**config.mk**
```make
export PLATFORM = ihp-sg13g2
export DESIGN_NAME = dac7611_rx
export DESIGN_NICKNAME = d
export VERILOG_FILES = /design/src/rtl/dac7611_rx.sv
export SDC_FILE = /design/constraint.sdc
export NUM_CORES = 1
export LEC_CHECK = 0
export CORE_ASPECT_RATIO = 0.9
export CORE_MARGIN = 24
export CORE_UTILIZATION = 50
export CTS_BUF_LIST = sg13g2_buf_8
export DETAILED_ROUTE_END_ITERATION = 7
export DONT_BUFFER_PORTS = 1
export HOLD_SLACK_MARGIN = 0.02
export PLACE_DENSITY = 0.69
export SLEW_MARGIN = 20
export SYNTH_ARGS = -nofsm -noshare
export SYNTH_HDL_FRONTEND = slang
export SYNTH_SLANG_ARGS = --single-unit
export TNS_END_PERCENT = 30
```
**constraint.sdc**
```tcl
create_clock -name clk -period 2.7 [get_ports clk]
set_clock_uncertainty 0.15 [all_clocks]
set_input_delay 0.675 -clock clk [delete_from_list [all_inputs] [get_ports clk]]
set_output_delay 0.675 -clock clk [all_outputs]
set_load 0.05 [all_outputs]
```
**src/rtl/dac7611_rx.sv**
```systemverilog
// Receiver that emulates the DAC7611 serial input latch: synchronizes the
// three-wire bus plus CLR into the clk domain and reconstructs the 12-bit code.
module dac7611_rx #(
  parameter int unsigned SYNC_STAGES = 2,
  parameter logic [11:0] RESET_CODE  = 12'h000
) (
  input  logic        clk,
  input  logic        reset,
  input  logic        CLK_3,
  input  logic        SDI_4,
  input  logic        LD_5,
  input  logic        CLR_6,
  output logic [11:0] dac_code,
  output logic        load_strobe,
  output logic        clr_strobe,
  output logic        frame_err,
  output logic [3:0]  bit_cnt
);

  localparam int unsigned CODE_W   = 12;
  localparam int unsigned CNT_W    = 4;
  localparam int unsigned NUM_PINS = 4;
  localparam int unsigned PIN_SCK  = 0;
  localparam int unsigned PIN_SDI  = 1;
  localparam int unsigned PIN_LD   = 2;
  localparam int unsigned PIN_CLR  = 3;
  localparam logic [CNT_W-1:0] FULL_CNT = CNT_W'(12);
  localparam logic [CNT_W-1:0] MAX_CNT  = CNT_W'(15);

  typedef enum logic [1:0] {
    IDLE  = 2'd0,
    SHIFT = 2'd1,
    HOLD  = 2'd2
  } state_e;

  logic [SYNC_STAGES-1:0][NUM_PINS-1:0] sync_q, sync_d;
  logic [NUM_PINS-1:0] pins_s;
  logic [2:0]          dly_q, dly_d;
  state_e              state_q, state_d;
  logic [CODE_W-1:0]   shreg_q, shreg_d;
  logic [CNT_W-1:0]    cnt_q, cnt_d;
  logic [CODE_W-1:0]   code_q, code_d;
  logic                load_q, load_d;
  logic                clr_q, clr_d;
  logic                err_q, err_d;

  logic sck_s, sdi_s, ld_s, clr_s;
  logic sck_rise, ld_fall, ld_rise, clr_fall;
  logic do_load;

  // Synchronizer chain: stage 0 samples the pins, later stages shift along.
  assign sync_d[0] = {CLR_6, LD_5, SDI_4, CLK_3};
  for (genvar g = 1; g < SYNC_STAGES; g++) begin : g_sync
    assign sync_d[g] = sync_q[g-1];
  end

  assign pins_s = sync_q[SYNC_STAGES-1];
  assign sck_s  = pins_s[PIN_SCK];
  assign sdi_s  = pins_s[PIN_SDI];
  assign ld_s   = pins_s[PIN_LD];
  assign clr_s  = pins_s[PIN_CLR];
  assign dly_d  = {clr_s, ld_s, sck_s};

  assign sck_rise = sck_s & ~dly_q[0];
  assign ld_fall  = ~ld_s & dly_q[1];
  assign ld_rise  = ld_s & ~dly_q[1];
  assign clr_fall = ~clr_s & dly_q[2];

  always_ff @(posedge clk or posedge reset) begin
    if (reset) begin
      sync_q  <= '1;
      dly_q   <= '1;
      state_q <= IDLE;
      shreg_q <= '0;
      cnt_q   <= '0;
      code_q  <= RESET_CODE;
      load_q  <= 1'b0;
      clr_q   <= 1'b0;
      err_q   <= 1'b0;
    end else begin
      sync_q  <= sync_d;
      dly_q   <= dly_d;
      state_q <= state_d;
      shreg_q <= shreg_d;
      cnt_q   <= cnt_d;
      code_q  <= code_d;
      load_q  <= load_d;
      clr_q   <= clr_d;
      err_q   <= err_d;
    end
  end

  // Shift happens before a same-cycle load so the load sees the newest bit.
  always_comb begin
    state_d = state_q;
    shreg_d = shreg_q;
    cnt_d   = cnt_q;
    code_d  = code_q;
    load_d  = 1'b0;
    clr_d   = 1'b0;
    err_d   = 1'b0;
    do_load = 1'b0;

    if (state_q != HOLD && sck_rise) begin
      shreg_d = {shreg_q[CODE_W-2:0], sdi_s};
      cnt_d   = (cnt_q == MAX_CNT) ? MAX_CNT : cnt_q + CNT_W'(1);
      state_d = SHIFT;
    end

    if (state_q != HOLD && ld_fall) begin
      do_load = 1'b1;
      state_d = HOLD;
    end else if (ld_rise) begin
      cnt_d   = '0;
      state_d = IDLE;
    end

    // An active CLR overrides any load of the latch.
    if (!clr_s) begin
      code_d = RESET_CODE;
      clr_d  = clr_fall;
    end else if (do_load) begin
      code_d = shreg_d;
      load_d = 1'b1;
      err_d  = (cnt_d != FULL_CNT);
    end
  end

  assign dac_code    = code_q;
  assign load_strobe = load_q;
  assign clr_strobe  = clr_q;
  assign frame_err   = err_q;
  assign bit_cnt     = cnt_q;

endmodule

```
==> results.txt, run 1 <==
----------------------------------------------------
[Outcome]
  Result of the run ... finished clean

[Layout]
  Area occupied by registers ... 2160 um2
  Most common cell after layout, fill and taps aside ... dfrbpq_1
  Fill cells ... 314
  Final cell count without fillers ... 171
  Count of nets after finishing ... 175
  Antenna diode count ... 0
  Post-route core utilization ... 0.580
  Fraction of layout cells with a size suffix above 1 ... 0.246
  Area growth, synth to finish ... 8.04%
  Area of the multi-input gates ... 816 um2
  Most used cells in the layout excluding fill and tap cells ... dfrbpq_1 (44), inv_1 (30), o21ai_1 (14), buf_1 (14), mux2_2 (12)

[Detailed routing]
  First-pass iteration count of the detailed router ... 4
  DRT Wirelength ... 4310 um
  Total via count after detailed routing ... 987
  Wire length on Metal4 ... 63 um
  Detailed-routed wire length on Metal3 ... 1840 um
  Iteration-0 DRC Markers ... 31
  Vias per inst ... 5.77
  Average detailed-routed wire length per instance ... 25.2 um
  Number of antenna-violating nets in the routed design ... 0
  DRC errors left ... 0
  Wire length on Metal2 ... 2400 um

[Global route]
  GR Overflow Total ... 0
  Maximum number of pins on one net before global-route repair ... 9
  Via count of the first global-routing pass ... 1090
  Antenna violations before repair ... 0
  Wire length of the first global-routing pass ... 6990 um
  GRT Util Overall ... 0.0389

[Synth]
  Synthesized Nets ... 155
  Post-Synthesis Cells ... 149
  Number of register bits inferred by synthesis ... 44
  Post-synth cell types ... 23
  Biggest area consumer among synthesized cells ... dfrbpq_1
  Mapped Avg Cell Area ... 22.0 um2
  Top post-synthesis cells by area ... dfrbpq_1 (66%), mux2_2 (7.3%), inv_1 (4.3%)
  Fraction of post-synthesis cell area in the top cell type by area ... 0.659
  Part of the Yosys area used for sequential elements ... 0.659
  Post-Syn Area ... 3270 um2
  Number of warnings printed during yosys synthesis ... 1

[Timing]
  Final hold violation count ... 0
  Sum Neg Setup Slack ... 0 ns
  Finish-stage setup viols ... 0
  Share of the clock period used by the worst path ... 0.546
  Minimum setup slack in the final design ... 1.22 ns
  Number of max-slew violations in the final report ... 0
  Final critical-path required period ... 1.48 ns
  Max-fanout violation count ... 0
  Slew at the pin closest to its max-slew limit ... 0.320 ns
  Slew headroom ... 0.872
  RSZ-0062 raised after global routing ... no
  Highest achievable clock rate ... 0.678 GHz
  Minimum hold slack ... 0.0421 ns

[Setup path]
  Ordered list of cells on the worst path ... nor2b_2 > nor3_2 > buf_1 > buf_1 > mux2_2 > a21oi_1
  Crit-path max cell delay ... 0.24 ns
  Library cell contributing the largest single delay on the critical path ... buf_1
  Worst setup EP type ... register
  Data required time of the worst path ... 2.59 ns
  Crit path buf inv count ... 2
  Critical Path Fanout Max ... 8
  Data arrival time of the critical path ... 1.37 ns
  Critical Path Source Type ... register
  Crit Path Class ... reg2reg
  Critical Path Most Common Cell ... buf_1
  Crit-path leading delay family ... buffers and inverters

[Clock network]
  Depth of the CTS H-tree ... 3
  Clock Sinks ... 44
  Total of hold buffers inserted after clock tree synthesis ... 0
  TritonCTS Buffers ... 9
  Latest clock arrival within the worst-skew pair ... 0.17 ns
  CTS tree ... built
  CTS-repair resized insts ... 0
  Post-CTS Setup Inserts ... 0
  Cell chosen for the clock root ... buf_8
  Clk pin slew, worst setup/hold paths ... 0.03 ns
  Clock tree buffer depth ... 2

[Place]
  Final HPWL DP ... 3330 um
  Dpl cells ... 158
  Worst slack after detailed placement ... 1.09 ns
  Count of buffers from port buffering ... 0
  Global placer's final weighted congestion ... 0.484

[Floorplan]
  Core Footprint ... 6100 um2
  Die ar. ... 16600 um2
  I/O pin count ... 25
  Floorplan die width ... 133 um
  Row cnt ... 19
  Initial standard-cell utilization of the core ... 0.536
  Tapcells inserted ... 0
  Die Y-Extent ... 125 um

[Hold path]
  Class of the most critical hold timing path ... reg2reg

[Power and ir drop]
  Power per Cell Area ... 491 nW/um2
  Leak pwr ... 0.182 uW
  VDD IR max ... 3340 uV

[Job]
  Max cap viols ... 0

----------------------------------------------------
cell families after synthesis:
family / Yosys count / synth area share
compound gates: 29 / 0.0953
buf+inv: 39 / 0.0920
flops: 44 / 0.659
mux: 12 / 0.0732
simple gates: 25 / 0.0809
power breakdown:
part / total [uW] / internal, uW / switching, uW
logic: 205 / 100 / 105
clock network: 402 / 249 / 153
registers: 1130 / 1040 / 90.1
cells in the mapped netlist (all sizes together):
cell,n
nor2b,3
and2,1
nand2,2
nand2b,2
nor2,3
and4,2
dfrbpq,44
nor4,2
nor3,6
o21ai,14
and3,1
inv,34
buf,5
a21oi,15
mux2,12
nand3,3
per-layer routing:
metal,global-route usage,share of wire,up-vias
Metal1,-,-,560
Metal2,0.0968,0.56,420
Metal3,0.0626,0.43,7
Metal4,0,0.015,0
Metal5,0,0,-
state kept, by name (all words and copies together), names as in the netlist, 2 cells and up:
register and cells:
pins_s 4, dac_code 12, sync_d 4, dly_q 3, shreg_q 12, state_q 2
bit_cnt 4
stage by stage:
step / power [uW] / area (um2)
after floorplan: 1300 / 3270
after global placement: 1330 / 3300
after global routing: 1810 / 3540
after CTS: 1750 / 3540
after detailed placement: 1340 / 3300
final: 1730 / 3540
area by class of cell:
type                    count  area share
flip-flops and latches     44       0.610
multi-input cells          66       0.231
inverters                  34      0.0646
clock buffers               9      0.0600
repair buffers             14      0.0287
clock inverters             4     0.00616
worst paths after layout:
path / startpoint / end / slack, ns / cells past startpoint
min in group asynchronous: reset / shreg_q[9]$_DFF_PP0_ / 0.63 / 1
max in group asynchronous: reset / bit_cnt[1]$_DFF_PP0_ / 1.29 / 3
worst max-delay path: state_q[1]$_DFFE_PP0P_ / dac_code[11]$_DFFE_PP0P_ / 1.22 / 6
worst min register to register: sync_d[4]$_DFF_PP1_ / pins_s[0]$_DFF_PP1_ / 0.04 / 0
worst min-delay path: sync_d[4]$_DFF_PP1_ / pins_s[0]$_DFF_PP1_ / 0.04 / 0
worst max register to register: state_q[1]$_DFFE_PP0P_ / dac_code[11]$_DFFE_PP0P_ / 1.22 / 6
worst reg2reg max path, stage by stage, from the launching register on:
cell and delay, ns:
dfrbpq_1 0.17, nor2b_2 0.09, nor3_2 0.15, buf_1 0.24
buf_1 0.23, mux2_2 0.23, a21oi_1 0.08
(Power assumes the default switching activity.)
==> inputs of run 2 (changes only) <==
- PLACE_DENSITY: 0.69 -> 0.71
- clock period: 2.7 -> 1.33 ns (I/O delays scaled with it)
==> run 2 against run 1 <==
First-iteration DRC count is 71% higher. Cell count is 4.1% higher. Utilization is 1.6 points higher. Sequential share of layout area is 1.6 points lower. Largest power group unchanged. Highest routed layer unchanged.
==> results.txt, run 2 (synthesis results as in run 1) <==
----------------------------------------------------
[Outcome]
  Result of the run ... finished clean

[Clock network]
  Clock Sinks ... 44
  Cell chosen for the clock root ... buf_8
  CTS tree ... built
  CTS-repair resized insts ... 0
  Clk pin slew, worst setup/hold paths ... 0.03 ns
  Latest clock arrival within the worst-skew pair ... 0.17 ns
  Clock tree buffer depth ... 2
  TritonCTS Buffers ... 9
  Post-CTS Setup Inserts ... 0
  Total of hold buffers inserted after clock tree synthesis ... 0
  Depth of the CTS H-tree ... 3

[Timing]
  Number of max-slew violations in the final report ... 0
  Slew headroom ... 0.886
  Final hold violation count ... 0
  Highest achievable clock rate ... 0.832 GHz
  Final critical-path required period ... 1.20 ns
  Max-fanout violation count ... 0
  Finish-stage setup viols ... 0
  Minimum setup slack in the final design ... 0.128 ns
  Share of the clock period used by the worst path ... 0.904
  RSZ-0062 raised after global routing ... no
  Sum Neg Setup Slack ... 0 ns
  Slew at the pin closest to its max-slew limit ... 0.286 ns

[Detailed routing]
  DR top layer ... Metal4
  DRT Wirelength ... 4440 um
  Iteration-0 DRC Markers ... 53
  Wire length on Metal2 ... 2510 um
  First-pass iteration count of the detailed router ... 4
  Number of antenna-violating nets in the routed design ... 0
  Vias per inst ... 5.84
  Average detailed-routed wire length per instance ... 24.9 um
  Total via count after detailed routing ... 1039
  Wire length on Metal4 ... 38 um
  DRC errors left ... 0
  Detailed-routed wire length on Metal3 ... 1890 um

[Floorplan]
  Die Y-Extent ... 125 um
  Initial standard-cell utilization of the core ... 0.536
  Row cnt ... 19
  I/O pin count ... 25
  Floorplan die width ... 133 um
  Tapcells inserted ... 0
  Core Footprint ... 6100 um2
  Die ar. ... 16600 um2

[Power and ir drop]
  VDD IR max ... 6360 uV
  Internal portion of total power ... 2830 uW
  Net switching share of the total power ... 0.200
  Portion of total power attributed to the clock network ... 0.233
  Gate power share ... 0.127
  Switching power total ... 708 uW
  Leak pwr ... 0.175 uW
  Portion of total power attributed to sequential cells ... 0.640
  Power per Cell Area ... 974 nW/um2

[Setup path]
  Crit Path Class ... reg2reg
  Data required time of the worst path ... 1.22 ns
  Crit-path max cell delay ... 0.23 ns
  Data arrival time of the critical path ... 1.10 ns
  Count of cell instances traversed by the critical path ... 5
  Critical Path Fanout Max ... 8
  Crit path buf inv count ... 1
  Ordered list of cells on the worst path ... nor2b_2 > nor3_2 > buf_1 > mux2_2 > a21oi_1
  Depth of the worst register-to-register path ... 5
  Crit-path leading delay family ... buffers and inverters
  Reg2reg setup slack ... 0.13 ns
  Worst setup EP type ... register
  Library cell contributing the largest single delay on the critical path ... buf_1
  Critical Path Source Type ... register

[Place]
  Final HPWL DP ... 3410 um
  Worst slack after detailed placement ... 0.128 ns
  Global placer's final weighted congestion ... 0.482
  Placed cell areas ... 3400 um2
  Count of buffers from port buffering ... 0

[Layout]
  Most common cell after layout, fill and taps aside ... dfrbpq_1
  Fill cells ... 310
  Count of nets after finishing ... 182
  Fin area ... 3630 um2
  Area occupied by registers ... 2160 um2
  Area growth, synth to finish ... 11.0%
  Area of the multi-input gates ... 816 um2
  Most used cells in the layout excluding fill and tap cells ... dfrbpq_1 (44), inv_1 (29), o21ai_1 (14), buf_1 (13), mux2_2 (12)
  Antenna diode count ... 0
  Fraction of layout cells with a size suffix above 1 ... 0.287

[Global route]
  GRT Util Overall ... 0.0408
  GR Overflow Total ... 0
  Maximum number of pins on one net before global-route repair ... 9
  Wire length of the first global-routing pass ... 7240 um
  Via count of the first global-routing pass ... 1143
  Antenna violations before repair ... 0

[Hold path]
  Class of the most critical hold timing path ... reg2reg
  Worst Hold Path Cells ... 0

[Job]
  Max cap viols ... 0

----------------------------------------------------
## run 2: final cells by class
| class | count | share of cell area |
|---|---|---|
| sequential | 44 | 0.593 |
| multi-input combinational | 66 | 0.225 |
| inverter | 34 | 0.0634 |
| clock buffer | 9 | 0.0584 |
| timing repair buffer | 21 | 0.0539 |
| clock inverter | 4 | 0.00599 |
## run 2: final timing paths
path / from / to
max: state_q[1]$_DFFE_PP0P_ / dac_code[3]$_DFFE_PP0P_
min: sync_d[6]$_DFF_PP1_ / pins_s[2]$_DFF_PP1_
max reg2reg: state_q[1]$_DFFE_PP0P_ / dac_code[3]$_DFFE_PP0P_
min reg2reg: sync_d[6]$_DFF_PP1_ / pins_s[2]$_DFF_PP1_
max in group asynchronous: reset / bit_cnt[3]$_DFF_PP0_
min in group asynchronous: reset / shreg_q[3]$_DFF_PP0_
## run 2: power by group through the flow
stage | logic, uW | clock network (uW) | registers [uW]
3_3_place_gp | 443 | 0 | 2280
4_1_cts | 460 | 841 | 2270
5_1_grt | 508 | 898 | 2290
6_report | 450 | 823 | 2260
3_5_place_dp | 457 | 0 | 2280
2_1_floorplan | 356 | 0 | 2280
## run 2: through the flow
step	utilization	hold WS [ns]	instances	power [uW]
6_report	0.595	0.0412	178	3540
5_1_grt	0.595	0.0443	178	3690
4_1_cts	0.595	0.0431	178	3570
3_5_place_dp	0.557	0.0342	165	2740
3_3_place_gp	0.557	0.0360	165	2720
2_1_floorplan	-	0.0336	149	2640
## run 2: layer usage
metal   up-vias  global-route usage
Metal5        -                   0
Metal4        0                   0
Metal3       10              0.0632
Metal2      452               0.104
Metal1      577                   -
